[src/rtl/vec_chunk_fifo_if.sv]
// Chunk FIFO bus: producer-side write, consumer-side show-ahead read, status flags.
// The master drives writes/pops; the slave (the FIFO) drives data and status.
interface vec_chunk_fifo_if #(
  parameter int WorkingRegs = 4,
  parameter int NBits       = 16
);
  logic                                 wr_chunk;
  logic signed [WorkingRegs-1:0][NBits-1:0] wr_data;
  logic                                 rd_chunk;
  logic signed [WorkingRegs-1:0][NBits-1:0] rd_data;
  logic                                 vec_ready;
  logic                                 full;
  logic                                 overflow_err;
  logic                                 underflow_err;

  modport master (
    output wr_chunk, wr_data, rd_chunk,
    input  rd_data, vec_ready, full, overflow_err, underflow_err
  );

  modport slave (
    input  wr_chunk, wr_data, rd_chunk,
    output rd_data, vec_ready, full, overflow_err, underflow_err
  );
endinterface

[src/rtl/vec_chunk_fifo.sv]
// Circular chunk FIFO that only releases whole vectors to the consumer.
// Define VEC_CHUNK_FIFO_ERR_FLAGS_EN for sticky overflow/underflow flags.
module vec_chunk_fifo #(
  parameter int InVecLength = 8,
  parameter int NBits       = 16,
  parameter int WorkingRegs = 4,
  parameter int DepthVecs   = 2
) (
  input  logic           clk_in,
  input  logic           rst_in,
  vec_chunk_fifo_if.slave bus
);
  localparam int ChunksPerVec = (InVecLength + WorkingRegs - 1) / WorkingRegs;
  localparam int Total        = DepthVecs * ChunksPerVec;
  localparam int CntW         = $clog2(Total + 1);
  localparam int PtrW         = (Total > 1) ? $clog2(Total) : 1;
  localparam int IdxW         = (ChunksPerVec > 1) ? $clog2(ChunksPerVec) : 1;

  localparam logic [PtrW-1:0] LastSlot = PtrW'(Total - 1);
  localparam logic [IdxW-1:0] LastIdx  = IdxW'(ChunksPerVec - 1);
  localparam logic [CntW-1:0] TotalCnt = CntW'(Total);

  typedef logic signed [WorkingRegs-1:0][NBits-1:0] chunk_t;

  chunk_t          r_mem [Total];
  logic [PtrW-1:0] r_wr_ptr, r_rd_ptr;
  logic [IdxW-1:0] r_wr_idx, r_rd_idx;
  logic [CntW-1:0] r_count, r_committed;
  logic            r_vec_ready, r_full;

  logic            w_has_vec, w_is_full, w_pop, w_push, w_commit, w_retire;
  logic [CntW-1:0] w_count_nxt, w_comm_nxt;

  // A pop is legal only from a committed vector, so it never reaches a partial one.
  assign w_has_vec = (r_committed != '0);
  assign w_is_full = (r_count == TotalCnt);
  assign w_pop     = bus.rd_chunk & w_has_vec;
  assign w_push    = bus.wr_chunk & (~w_is_full | w_pop);
  assign w_commit  = w_push & (r_wr_idx == LastIdx);
  assign w_retire  = w_pop & (r_rd_idx == LastIdx);

  always_comb begin
    w_count_nxt = r_count;
    if (w_push && !w_pop)      w_count_nxt = r_count + CntW'(1);
    else if (w_pop && !w_push) w_count_nxt = r_count - CntW'(1);
    w_comm_nxt = r_committed;
    if (w_commit && !w_retire)      w_comm_nxt = r_committed + CntW'(1);
    else if (w_retire && !w_commit) w_comm_nxt = r_committed - CntW'(1);
  end

  always_ff @(posedge clk_in or posedge rst_in) begin
    if (rst_in) begin
      r_wr_ptr    <= '0;
      r_rd_ptr    <= '0;
      r_wr_idx    <= '0;
      r_rd_idx    <= '0;
      r_count     <= '0;
      r_committed <= '0;
      r_vec_ready <= 1'b0;
      r_full      <= 1'b0;
    end else begin
      if (w_push) begin
        r_wr_ptr <= (r_wr_ptr == LastSlot) ? '0 : r_wr_ptr + PtrW'(1);
        r_wr_idx <= (r_wr_idx == LastIdx) ? '0 : r_wr_idx + IdxW'(1);
      end
      if (w_pop) begin
        r_rd_ptr <= (r_rd_ptr == LastSlot) ? '0 : r_rd_ptr + PtrW'(1);
        r_rd_idx <= (r_rd_idx == LastIdx) ? '0 : r_rd_idx + IdxW'(1);
      end
      r_count     <= w_count_nxt;
      r_committed <= w_comm_nxt;
      r_vec_ready <= (w_comm_nxt != '0);
      r_full      <= (w_count_nxt == TotalCnt);
    end
  end

  // Storage is deliberately not reset.
  always_ff @(posedge clk_in) begin
    if (w_push) r_mem[r_wr_ptr] <= bus.wr_data;
  end

  assign bus.rd_data   = r_mem[r_rd_ptr];
  assign bus.vec_ready = r_vec_ready;
  assign bus.full      = r_full;

`ifdef VEC_CHUNK_FIFO_ERR_FLAGS_EN
  logic r_ovf, r_unf;
  always_ff @(posedge clk_in or posedge rst_in) begin
    if (rst_in) begin
      r_ovf <= 1'b0;
      r_unf <= 1'b0;
    end else begin
      if (bus.wr_chunk && !w_push)   r_ovf <= 1'b1;
      if (bus.rd_chunk && !w_has_vec) r_unf <= 1'b1;
    end
  end
  assign bus.overflow_err  = r_ovf;
  assign bus.underflow_err = r_unf;
`else
  assign bus.overflow_err  = 1'b0;
  assign bus.underflow_err = 1'b0;
`endif
endmodule

[src/flat_wrapper.sv]
// flat-port wrapper written by rule: the top's interface ports become plain ports
module vec_chunk_fifo_flat 
#(
  parameter int InVecLength = 8,
  parameter int NBits       = 16,
  parameter int WorkingRegs = 4,
  parameter int DepthVecs   = 2
)
  (clk_in, rst_in, bus_wr_chunk, bus_wr_data, bus_rd_chunk, bus_rd_data, bus_vec_ready, bus_full, bus_overflow_err, bus_underflow_err);
  vec_chunk_fifo_if #(.WorkingRegs(WorkingRegs), .NBits(NBits)) bus_i ();
  input  logic clk_in;
  input  logic rst_in;
  input wire logic [$bits(bus_i.wr_chunk)-1:0] bus_wr_chunk;
  input wire logic [$bits(bus_i.wr_data)-1:0] bus_wr_data;
  input wire logic [$bits(bus_i.rd_chunk)-1:0] bus_rd_chunk;
  output wire logic [$bits(bus_i.rd_data)-1:0] bus_rd_data;
  output wire logic [$bits(bus_i.vec_ready)-1:0] bus_vec_ready;
  output wire logic [$bits(bus_i.full)-1:0] bus_full;
  output wire logic [$bits(bus_i.overflow_err)-1:0] bus_overflow_err;
  output wire logic [$bits(bus_i.underflow_err)-1:0] bus_underflow_err;
  assign bus_i.wr_chunk = bus_wr_chunk;
  assign bus_i.wr_data = bus_wr_data;
  assign bus_i.rd_chunk = bus_rd_chunk;
  assign bus_rd_data = bus_i.rd_data;
  assign bus_vec_ready = bus_i.vec_ready;
  assign bus_full = bus_i.full;
  assign bus_overflow_err = bus_i.overflow_err;
  assign bus_underflow_err = bus_i.underflow_err;
  vec_chunk_fifo #(.InVecLength(InVecLength), .NBits(NBits), .WorkingRegs(WorkingRegs), .DepthVecs(DepthVecs)) u_core (.clk_in(clk_in), .rst_in(rst_in), .bus(bus_i));
endmodule
[config.mk]
export PLATFORM = ihp-sg13g2
export DESIGN_NAME = vec_chunk_fifo_flat
export DESIGN_NICKNAME = d
export VERILOG_FILES = /design/src/rtl/vec_chunk_fifo_if.sv /design/src/rtl/vec_chunk_fifo.sv /design/src/flat_wrapper.sv
export SDC_FILE = /design/constraint.sdc
export NUM_CORES = 1
export LEC_CHECK = 0
export BUFFER_PORTS_ARGS = -buffer_cell sg13g2_buf_2
export CAP_MARGIN = 20
export CORE_MARGIN = 18
export CORE_UTILIZATION = 58
export DETAILED_ROUTE_END_ITERATION = 8
export HOLD_SLACK_MARGIN = 0.15
export PLACE_DENSITY_LB_ADDON = 0.1
export SYNTH_ARGS = -nofsm -noshare
export SYNTH_HDL_FRONTEND = slang
export SYNTH_SLANG_ARGS = --single-unit
export TNS_END_PERCENT = 50
[constraint.sdc]
create_clock -name clk_in -period 1.3 [get_ports clk_in]
set_input_delay 0.26 -clock clk_in [delete_from_list [all_inputs] [get_ports clk_in]]
set_output_delay 0.26 -clock clk_in [all_outputs]
set_load 0.1 [all_outputs]
**Yosys cells after proc, flatten, opt, wreduce, memory -nomap -nowiden**

Memory sizes are Yosys's and may differ from the RTL's.
Index checks and enable logic that the tools add are counted.

- Register bits after elaboration: 14
- Bits in latches: 0
- Bits in writable memories: 256
- Memory bits (read-only): 0
- Bits of input ports: 68
- Memories: 1

Memory list:

| name | words | width | read ports | clocked after Yosys merged registers in | write ports | line | text |
|---|---|---|---|---|---|---|---|
| u_core.r_mem | 4 | 64 | 1 | 0 | 1 | vec_chunk_fifo.sv:25 | `chunk_t r_mem [Total];` |

- $add $sub $neg: 8
- $mul: 0
- Div/mod/pow operators: 0
- Magnitude comparators: 0
- Eq/ne operators: 4
- Shift-type cells: 0
- Multiplexer cells: 10
- Bitwise operators: 6
- Reductions and logical operators: 10

Operators with widths:

| operator | number |
|---|---|
| $mux W3 | 4 |
| $add A3 B1 Y3 const B | 2 |
| $eq A3 B3 Y1 const B | 2 |
| $reduce_bool A3 Y1 | 2 |
| $sub A3 B1 Y3 const B | 2 |
| $add A2 B1 Y2 const B | 2 |
| $and A1 B1 Y1 | 4 |
| $eq A2 B2 Y1 const B | 2 |
| $logic_and A1 B1 Y1 | 4 |
| $logic_not A1 Y1 | 4 |
| $mux W1 | 4 |
| $mux W2 | 2 |
| $add A1 B1 Y1 const B | 2 |
| $not A1 Y1 | 1 |
| $or A1 B1 Y1 | 1 |

**Depth between registers and ports, before layout**

Gate-level depths: netlist of run 1.

- Word-level depth: 10
- Gate-level depth with buffers: 9
- Mapped depth without buffers: 5

**Worst setup path before layout of run 1**

Ideal clock, no wire load.

- Path kind: reg2out
- Start point: register u_core.r_rd_ptr[0]
- End point: output port bus_rd_data[25]
- Arrival: 1.172 ns
- Required time: 1.040 ns
- Slack: -0.132 ns
- Cell stages (with the launch flop): 5
- Path buffers: 3
- Path through: dfrbpq_1 > buf_1 > buf_2 > buf_2 > mux4_1

- Word-level cells in the longest chain between the ends: 1

Ends and longest elaborated chain:

| item | line | text |
|---|---|---|
| start: declaration | vec_chunk_fifo.sv:26 | `logic [PtrW-1:0] r_wr_ptr, r_rd_ptr;` |
| start signal: assignment | vec_chunk_fifo.sv:67 | `r_rd_ptr <= (r_rd_ptr == LastSlot) ? '0 : r_rd_ptr + PtrW'(1);` |
| $mem_v2 Z4 W64 | n/a |  |
| end: declaration | flat_wrapper.sv:16 | `output wire logic [$bits(bus_i.rd_data)-1:0] bus_rd_data;` |

No other way between the ends.

**Worst setup path after layout of run 1**

- Start point: register u_core.r_rd_ptr[0]
- End point: output port bus_rd_data[12]

Same word-level chain as after synthesis.

==> results of run 1 <==
==> what timing repair did <==
action                     4_1_cts  5_1_grt
setup endpoints to repair      112      296
hold buffers                     1       13
pin swaps                        1        3
hold endpoints to repair         1       22
setup buffers                    0       19
resized for setup               26       46
==> logic make-up (layout without fill, tap and decap cells) <==
group                     after synthesis  in the layout  share of synthesized area [%]
other                                   2            258                         0.0663
buffers and inverters                  60            321                           4.31
DFF                                   270            270                           60.4
muxes                                 322            322                           32.5
xor gates and xnor gates                8              8                          0.531
and+or+nand+nor                        37             37                           1.67
AOI/OAI and AO/OA                      11             11                          0.472
==> path summary, 6_finish.rpt <==
path | from | end | slack (ps) | cells after the start
max | u_core.r_rd_ptr[0] | bus_rd_data[12] | -120 | 4
min | bus_wr_data[0] | u_core.r_mem[2][0] | 170 | 2
max reg2reg | u_core.r_committed[1] | u_core.r_mem[1][46] | -30 | 10
min reg2reg | u_core.r_rd_idx | u_core.r_rd_idx | 310 | 1
max in group asynchronous | rst_in | u_core.r_wr_ptr[1] | 790 | 3
min in group asynchronous | rst_in | u_core.bus.full | 300 | 2
==> per-stage QoR <==
stage | instances | hold slack (ps) | setup TNS, ps | worst slack (ps) | area (um^2)
finish | 1227 | 174 | -6130 | -118 | 31000
CTS | 1195 | 150 | -8000 | -154 | 30200
detailed placement | 1144 | 303 | -26520 | -182 | 27900
global route | 1227 | 150 | -23090 | -194 | 31000
global placement | 1144 | 289 | -25800 | -166 | 27900
floorplan | 966 | 271 | -4450 | -84.4 | 23800
==> Yosys cell counts (all sizes together), types with 2 or more instances <==
cell type  instances  area share (%)
a21oi              2           0.083
and2               3            0.12
and3               2            0.12
buf               52             4.1
dfrbpq           270              60
inv                8            0.20
mux2             258              21
mux4              64              11
nand2              6            0.20
nand2b             4            0.17
nand3              2           0.083
nand3b             2            0.12
nand4              4            0.20
nor2               4            0.15
nor3               6            0.28
o21ai              8            0.33
or3                2            0.12
xnor2              6            0.40
xor2               2            0.13
==> layer usage <==
layer   track usage (%)  routed length (um)  up-vias
Metal1                -                   -     3704
Metal2             22.7               20900     3131
Metal3             14.2               15700       42
Metal4                0                 365        0
Metal5                0                   0        -
==> cell type report <==
class,count,share of cell area [%]
Clock buffer,49,6.54
Clock inverter,1,0.0234
Inverter,8,0.140
Multi-Input combinational cell,378,24.9
Sequential cell,270,42.7
Tie cell,258,6.04
Timing Repair Buffer,263,19.6
==> sequential cells by signal, indices dropped and copies added, names as in the netlist <==
signal and count:
u_core.r_mem 256, u_core.r_count 3, u_core.r_committed 3, u_core.r_rd_idx 1
u_core.bus.vec_ready 1, u_core.r_wr_ptr 2, u_core.bus.full 1, u_core.r_wr_idx 1
u_core.r_rd_ptr 2
==> flow_results.org, run 1 <==
** Outcome
- Status :: finished, violations left
- The final reports fail on setup timing.

** Cells and area
- FF/Latch Area :: 13200 um^2
- The net count of the finished layout is 1290.
- Most used cells in the layout excluding fill and tap cells :: 265 x dfrbpq_1, 258 x mux2_1, 256 x tiehi
- Layout overhead on the synthesized area :: 41.6%
- In the final layout, the share of cells above drive strength 1 is 22.5%.
- Leading cell type in the layout, fill and taps excluded :: dfrbpq_1
- In the final layout, the multi-input gates occupy 7730 um^2.
- Once layout is complete, the utilization of the core stands at 82.9%.
- Number of antenna diodes :: 0
- Count of filler cells inserted in the layout :: 1053

** Logic synthesis
- After synthesis, flip-flops and latches occupy 60.4% of the total area.
- YS warnings :: 1
- Synth unique cells :: 29
- Synth Area per Inst :: 30.8 um^2
- Among all flip-flop cells after synthesis, the most frequent one is dfrbpq_1.
- Cell area after synthesis :: 21900 um^2
- Synthesis inferred 270 register bits.
- The cell count after synthesis came out at 710.

** Worst setup path
- Required time reported for the critical path endpoint :: 1040 ps
- Type of origin of the critical path :: register
- CP Data Arrival Time :: 1160 ps
- Traced cell by cell, the critical path runs through buf_8 -> buf_4 -> mux4_1 -> buf_16.
- The worst setup path is captured at an output pin.
- The critical path contains buffers and inverters numbering 3 combined.
- Maximum single-stage delay on the critical path :: 300 ps
- Cell with the largest stage delay on the worst path :: mux4_1
- In this run the worst path has a maximum fanout of 8.
- By startpoint and endpoint, the worst setup path is classified as reg -> out.
- Delay-heaviest family, CP :: buffers and inverters

** STA
- Final number of setup-violating endpoints :: 140
- Pins over their fanout limit :: 0
- Highest achievable clock rate :: 705 MHz
- Shortest clock period the worst path allows after layout :: 1420 ps
- On the final layout, the worst clock skew is 7.29 ps.
- Final Hold Vio Count :: 0
- RSZ-0062 raised after global routing :: yes
- Max-slew violations :: 0
- Final setup margin :: -118 ps
- The final critical path takes up 109% of the cycle.
- Headroom to the max-slew limit came out at 88.9%.
- Transition time at the pin with the least slew margin :: 279 ps

** Drt
- Detailed-route DRC error count :: 0
- Detailed routing inserted a total of 6877 vias.
- WL/cell :: 30.2 um
- The first detailed-routing pass took 5 iterations.
- In the routed layout, each cell is associated on average with a via count of 5.60.
- Starting DRT DRC Count :: 238
- In this run the remaining antenna-violating nets after routing total 0.
- Summed over all layers, the routed wires come to 37.0 mm.

** Run
- Across the run, the number of max-cap violations was 0.

** Clocking
- In this run the clock root is driven by a buf_8.
- TritonCTS built the clock tree.
- Number of buffers between clock root and the deepest sink :: 3
- The clock tree synthesis step divided the H-tree into 3 levels.
- Counting the buffers created by CTS gives 43.
- Clk Latency, worst-skew pair :: 300 ps
- After clock tree synthesis, the clock-pin slew on the worst setup and hold paths is 30 ps.
- Clock sink total :: 270

** Floorplan
- The die covers 53000 um^2.
- Measured along the x axis, the die boundary spans 230 um.
- The initial utilization of the core area, before any placement, comes to 58.6%.
- The initialized floorplan defines 51 standard-cell rows.
- After floorplanning, the core was sized to cover 37400 um^2.
- Count of boundary I/O pins :: 136
- The flow inserted 0 tap cells.
- In this run the vertical extent of the chip is 230 um.

** Global routing
- The number of global-route vias before repair was 7684.
- The first global-routing pass estimated 55.4 mm of wire.
- Total gr overflow :: 0
- Entering global routing, the biggest net connects 9 pins.
- Antenna violations before repair :: 0
- Aggregate global-route resource usage :: 9.01%

** Placement
- Detailed placement ended at an HPWL of 27.3 mm.
- Buffers on Ports :: 133
- Final weighted congestion in routability-driven placement :: 0.502

** Min path
- Type of the most critical hold path :: in -> reg
Power of run 1 is left out: the tool's default activity adds up to more than one toggle a clock period on the data nets, which glitch-free logic cannot reach.
==> run 2, diff against run 1 <==
- BUFFER_PORTS_ARGS: -buffer_cell sg13g2_buf_2 -> not set
- CORE_UTILIZATION: 58 -> 61
- DONT_BUFFER_PORTS: not set -> 1
- HOLD_SLACK_MARGIN: 0.15 -> not set
- PLACE_DENSITY: not set -> 0.9
- PLACE_DENSITY_LB_ADDON: 0.1 -> not set
==> run 2 against run 1 <==
The run still ends with setup timing unresolved; fmax grew 0.64%; register-to-register slack worse by 30 ps; sequential cell count unchanged; critical path type unchanged; critical endpoint is now bus_rd_data[13].
==> flow_results.org, run 2 (synthesized netlist as in run 1, its figures left out) <==
** Placement
- The placer's final routability congestion estimate is 0.506 (+0.80%).
- Half-perimeter wire length after placement :: 28.7 mm (+5.2%)
- The port buffer count came to 0 (-100%).
- The cell count after placement came to 1068 (-6.6%).

** Min path
- The path with the worst hold slack has its endpoint at u_core.r_mem[2][59].
- Hold Path Cell Cnt :: 1 (-1)
- Startpoint of the worst hold path :: bus_wr_data[59]
- Type of the most critical hold path :: in -> reg

** Cells and area
- Post-Layout Cell Count :: 1139 (-7.2%)
- Post-layout net count :: 1202 (-6.8%)
- The library cell used most frequently in the layout, excluding fill and tap cells, is dfrbpq_1.
- The register with the most flip-flops in the final layout is u_core.r_mem.
- The fraction of final layout cells with drive strength greater than 1 was 18.0% (-4.5 points).
- In the final layout, the registers with the most flip-flops are u_core.r_mem (256), u_core.r_committed (3), u_core.r_count (3).
- Post-Route Utilization :: 82.0% (-0.92 points)
- The fill cell instance count of the final layout came to 962 (-8.6%).
- Layout overhead on the synthesized area :: 31.2%
- The number of antenna cells inserted is 0 (unchanged).
- Most used cells in the layout excluding fill and tap cells :: 265 x dfrbpq_1, 258 x mux2_1, 256 x tiehi
- Flip-flop count of the largest register, all copies and words added :: 256 (unchanged)

** STA
- Setup repair after global routing could not meet its margin everywhere.
- The final setup violation count was 113 (-19%).
- The pin slew with the least headroom to its limit came to 433 ps (+154 ps).
- Final setup margin :: -109 ps (+9.03 ps)
- Highest achievable clock rate :: 710 MHz (+0.64%)
- The max-fanout violation count is 0 (unchanged).
- The final number of max-transition violations was 0 (unchanged).
- Worst rel slew slack :: 82.7% (-6.1 points)
- The final worst clock skew came to 10.4 ps (+3.07 ps).
- The final hold violation count was 0 (unchanged).
- The part of the cycle the worst path needs came to 108% (-0.69 points).
- Shortest clock period the worst path allows after layout :: 1410 ps (-9.03 ps)

** Worst setup path
- Largest driver fanout on the critical path :: 8 (unchanged)
- STA classifies the critical path endpoint as an output pin.
- Among the stages of the critical path, the cell type that occurs most often is buf_8.
- CP Data Arrival Time :: 1150 ps (about the same)
- STA classifies the critical path startpoint as a register.
- Required time reported for the critical path endpoint :: 1040 ps (about the same)
- The peak per-stage delay on the critical path was 280 ps (-20 ps).
- The depth of the most critical reg-to-reg path is 9 (-1).
- Cell-by-cell listing of the critical path :: buf_8 -> buf_16 -> mux4_1 -> buf_8
- Worst R2R End :: u_core.r_mem[0][59]
- Class of the most critical setup path :: reg -> out
- The minimum setup slack among reg-to-reg paths is -60 ps (-30 ps).
- Launch instance of the worst register-to-register path :: u_core.r_committed[1]
- Cell with the largest stage delay on the worst path :: mux4_1

** Clocking
- Clock tree from TritonCTS :: built
- The clock sink total came to 270 (unchanged).
- The H-tree level count is 3 (unchanged).
- Clock buffer count from CTS :: 43 (unchanged)
- The clock latency at the later pin of the worst-skew pair was 310 ps (about the same).
- Clock root cell :: buf_8
- Number of buffers between clock root and the deepest sink :: 3 (unchanged)
- The number of buffers inserted by hold repair at cts is 0 (-1).
- Clk slew on worst S/H paths :: 30 ps (about the same)

** Global routing
- Largest net degree at the start of global routing :: 9 (unchanged)
- Via count of the first global-routing pass :: 7769 (+1.1%)
- The total global routing track utilization came to 10.9% (+1.8 points).
- Total gr overflow :: 0 (unchanged)
- The wire length of the first global-routing pass is 63.0 mm (+14%).
- The number of antenna violations at the first check in global routing came to 0 (unchanged).

** Floorplan
- The number of placed I/O pins is 136 (unchanged).
- The width of the die was 225 um (-2.1%).
- Die height :: 225 um (-2.1%)
- Taps Inserted :: 0 (unchanged)
- The core box area is 35000 um^2 (-6.3%).
- The starting utilization of the core area came to 62.5% (+3.9 points).
- The count of standard-cell rows was 49 (-3.9%).
- The total die area was 50800 um^2 (-4.2%).

** Drt
- Via count :: 7362 (+7.1%)
- Detailed-route DRC error count :: 0 (unchanged)
- Total iterations of the first detailed-routing run :: 5 (unchanged)
- Starting DRT DRC Count :: 454 (+91%)
- The number of antenna-violating nets in the routed design came to 0 (unchanged).
- Via-to-Cell Ratio :: 6.46 (+15%)
- The average wire per cell in the routed design is 40.0 um (+33%).
- The post-detailed-routing wire length is 45.5 mm (+23%).

** Outcome
- Failing checks :: setup timing
- The run finished, with violations left.

** Run
- The number of max-cap violations is 0 (unchanged).
run 2: worst max-delay path: cells and delay by family, from the launching register on:
family / cells / cell delay, ps
DFF: 1 / 200
buffers and inverters: 3 / 360
muxes: 1 / 280
run 2: how the worst max path moves through the flow:
stage	cells past startpoint	endpoint	from	slack, ps
2_1_floorplan	3	bus_rd_data[10]	u_core.r_rd_ptr[0]	-80
3_3_place_gp	7	u_core.r_mem[0][42]	bus_rd_chunk	-10
3_5_place_dp	7	u_core.r_mem[2][50]	bus_rd_chunk	-50
4_1_cts	4	bus_rd_data[31]	u_core.r_rd_ptr[0]	-120
5_1_grt	4	bus_rd_data[13]	u_core.r_rd_ptr[0]	-180
6_report	4	bus_rd_data[13]	u_core.r_rd_ptr[0]	-110
run 2: timing repair:
action	in CTS	in global routing
setup endpoints to repair	200	262
setup buffers	12	10
pin swaps	3	4
gates resized for setup	44	33
run 2: final cells by class:
| class | count | area (um^2) | area share, % |
|---|---|---|---|
| tie cells | 258 | 1870 | 6.52 |
| inverters | 8 | 43.5 | 0.152 |
| clock buffers | 49 | 2030 | 7.06 |
| clock inverters | 1 | 7.26 | 0.0253 |
| repair buffers | 175 | 3800 | 13.2 |
| flip-flops and latches | 270 | 13200 | 46.1 |
| multi-input cells | 378 | 7730 | 26.9 |
run 2: per-stage QoR:
| stage | instance area (um^2) | setup TNS (ps) | hold slack, ps | worst slack (ps) |
|---|---|---|---|---|
| 6_report | 28700 | -5620 | 77.8 | -109 |
| 3_3_place_gp | 25700 | -120 | 283 | -13.1 |
| 2_1_floorplan | 23800 | -4450 | 271 | -84.4 |
| 4_1_cts | 28200 | -6600 | 53.5 | -123 |
| 3_5_place_dp | 25700 | -1420 | 306 | -48.5 |
| 5_1_grt | 28700 | -19950 | 41.3 | -185 |
run 2: metal layers:
layer	routed length, um	track usage (%)	part of all wire (%)	vias to the layer above
Metal1	-	-	-	3531
Metal2	26900	30.1	59	3643
Metal3	17300	14.9	38	188
Metal4	1320	0.258	2.9	0
Metal5	0	0	0	-
Power of run 2 is left out for the same reason.
==> run 3, diff against run 2 <==
- CTS_BUF_LIST: not set -> sg13g2_buf_2 sg13g2_buf_4 sg13g2_buf_8
==> run 3 against run 2 <==
The flow still finishes with violations (setup timing); first-iteration DRC count is 6.6% lower; fmax rose by 1.1%; routed wire length down 9.4%; setup slack better by 16 ps.
==> flow_results.org, run 3 (synthesized netlist as in run 1, its figures left out) <==
** STA
- The final setup violation count was 61 (-46%).
- Highest achievable clock rate :: 718 MHz (+1.1%)
- The pin slew with the least headroom to its limit came to 441 ps (+7.99 ps).
- Final Hold Vio Count :: 0 (unchanged)
- The worst max-slew margin expressed relative to the limit is 82.4% (-0.32 points).
- Shortest clock period the worst path allows after layout :: 1390 ps (-15.8 ps)
- The part of the cycle the worst path needs was 107% (-1.2 points).
- The final worst clock skew is 6.37 ps (-3.99 ps).
- The max-fanout violation count was 0 (unchanged).
- RSZ-0062 raised after global routing :: yes
- Final setup margin :: -93.4 ps (+15.8 ps)
- Max-slew violations :: 0 (unchanged)

** Floorplan
- The number of placed I/O pins came to 136 (unchanged).
- The total die area was 50800 um^2 (unchanged).
- The width of the die came to 225 um (unchanged).
- Die height :: 225 um (unchanged)
- The core box area came to 35000 um^2 (unchanged).
- Site row count :: 49 (unchanged)
- The number of well taps was 0 (unchanged).
- The starting utilization of the core area is 62.5% (unchanged).

** Cells and area
- The number of flip-flops under the largest register name was 256 (unchanged).
- Number of antenna diodes :: 0 (unchanged)
- Leading cell type in the layout, fill and taps excluded :: dfrbpq_1
- More flip-flops sit in one register than any other, and that register is u_core.r_mem.
- Leaving out fill and tap cells, the most frequent cells in the layout are 266 x dfrbpq_1, 258 x mux2_1, 256 x tiehi.
- Compared with the post-synthesis result, the final layout area differs by 26.9%.
- Share of post-route cells with drive strength above 1 :: 17.2% (-0.78 points)
- The number of cells in the finished layout apart from fillers came to 1144 (+0.44%).
- Post-layout net count :: 1207 (+0.42%)
- The fill cell instance count of the final layout was 1101 (+14%).
- Largest registers in the final layout :: u_core.r_mem (256), u_core.r_committed (3), u_core.r_count (3)

** Drt
- Total iterations of the first detailed-routing run :: 4 (-1)
- The wire length on Metal2 came to 24.3 mm (-9.7%).
- Remaining antenna violation count :: 0 (unchanged)
- Detailed-route DRC error count :: 0 (unchanged)
- The average wire per cell in the routed design was 36.1 um (-9.8%).
- Starting DRT DRC Count :: 424 (-6.6%)
- Via-to-Cell Ratio :: 6.19 (-4.2%)
- The vias after detailed routing is 7084 (-3.8%).
- The wire length on Metal3 was 15.9 mm (-8.0%).
- Drt total wl :: 41.2 mm (-9.4%)
- Length of routed Metal4 wiring :: 995 um (-25%)

** Clocking
- H-tree depth :: 3 (unchanged)
- Clock tree from TritonCTS :: built
- The number of buffers inserted by hold repair at cts is 0 (unchanged).
- The clock latency at the later pin of the worst-skew pair is 280 ps (-30 ps).
- The root buffer cell chosen for the clock tree is buf_8.
- The clock-pin slew of the registers on the worst-case setup and hold paths is 30 ps (about the same).
- The number of buffers added by the clock tree synthesis step was 43 (unchanged).
- Number of buffers between clock root and the deepest sink :: 3 (unchanged)
- The clock sink total came to 270 (unchanged).

** Worst setup path
- The critical path required time is 1040 ps (about the same).
- CP Data Arrival Time :: 1130 ps (-20 ps)
- The maximum net fanout on the critical path came to 8 (unchanged).
- Worst setup EP type :: output pin
- Class of the most critical setup path :: reg -> out
- Type of origin of the critical path :: register

** Placement
- The cell count after placement was 1068 (unchanged).
- The detailed-placement wirelength estimate came to 28.7 mm (unchanged).
- Final weighted congestion in routability-driven placement :: 0.506 (unchanged)
- Buffers on Ports :: 0 (unchanged)

** Global routing
- Largest net degree at the start of global routing :: 9 (unchanged)
- Via count of the first global-routing pass :: 7635 (-1.7%)
- Total gr overflow :: 0 (unchanged)
- The wire length of the first global-routing pass was 60.3 mm (-4.2%).
- Antenna violations before repair :: 0 (unchanged)
- Aggregate global-route resource usage :: 10.3% (-0.54 points)

** Min path
- The worst hold path belongs to the class in -> reg.

** Outcome
- Failing checks :: setup timing
- Status :: finished, violations left

** Run
- Max-capacitance violation count :: 0 (unchanged)
## run 3: per-stage QoR
step	setup WS (ps)	hold WS, ps	util, %	cell area, um^2	TNS [ps]
6_report	-93.4	105	79.3	27800	-3260
3_3_place_gp	-13.1	283	73.4	25700	-120
4_1_cts	-117	84.7	77.4	27100	-5200
3_5_place_dp	-48.5	306	73.4	25700	-1420
5_1_grt	-158	72.2	79.3	27800	-9110
2_1_floorplan	-84.4	271	-	23800	-4450
## run 3: layout make-up
type / count / area, um^2 / share of cell area, %
tie cells: 258 / 1870 / 6.74
multi-input cells: 378 / 7720 / 27.8
inverters: 8 / 43.5 / 0.157
clock buffers: 49 / 1160 / 4.16
flip-flops and latches: 270 / 13200 / 47.7
clock inverters: 1 / 7.26 / 0.0261
repair buffers: 180 / 3730 / 13.4
## run 3: layer usage
metal   GRT usage, %  share of wire [%]
Metal5             0              0.053
Metal4         0.215                2.4
Metal3          14.7                 39
Metal2          27.9                 59
## run 3: worst paths after layout
kind | startpoint | to | slack (ps) | depth (start not counted)
hold / removal | bus_wr_data[16] | u_core.r_mem[2][16] | 110 | 1
max in group asynchronous | rst_in | u_core.bus.vec_ready | 830 | 2
setup reg to reg | u_core.r_committed[1] | u_core.r_mem[2][30] | 30 | 10
min in group asynchronous | rst_in | u_core.r_count[1] | 260 | 1
hold reg to reg | u_core.r_mem[3][30] | u_core.r_mem[3][30] | 320 | 1
setup / recovery | u_core.r_rd_ptr[0] | bus_rd_data[7] | -90 | 4
## run 3: critical path, stage by stage, from the launching register on
cell and delay, ps:
dfrbpq_2 210, buf_8 120, buf_8 120, mux4_1 270, buf_8 130
## run 3: timing repair
item,CTS,global route
gates resized for setup,25,37
pin swaps,0,4
endpoints found under the setup margin,93,264
setup buffers,3,23
gates cloned,0,0
Power of run 3 is left out for the same reason.
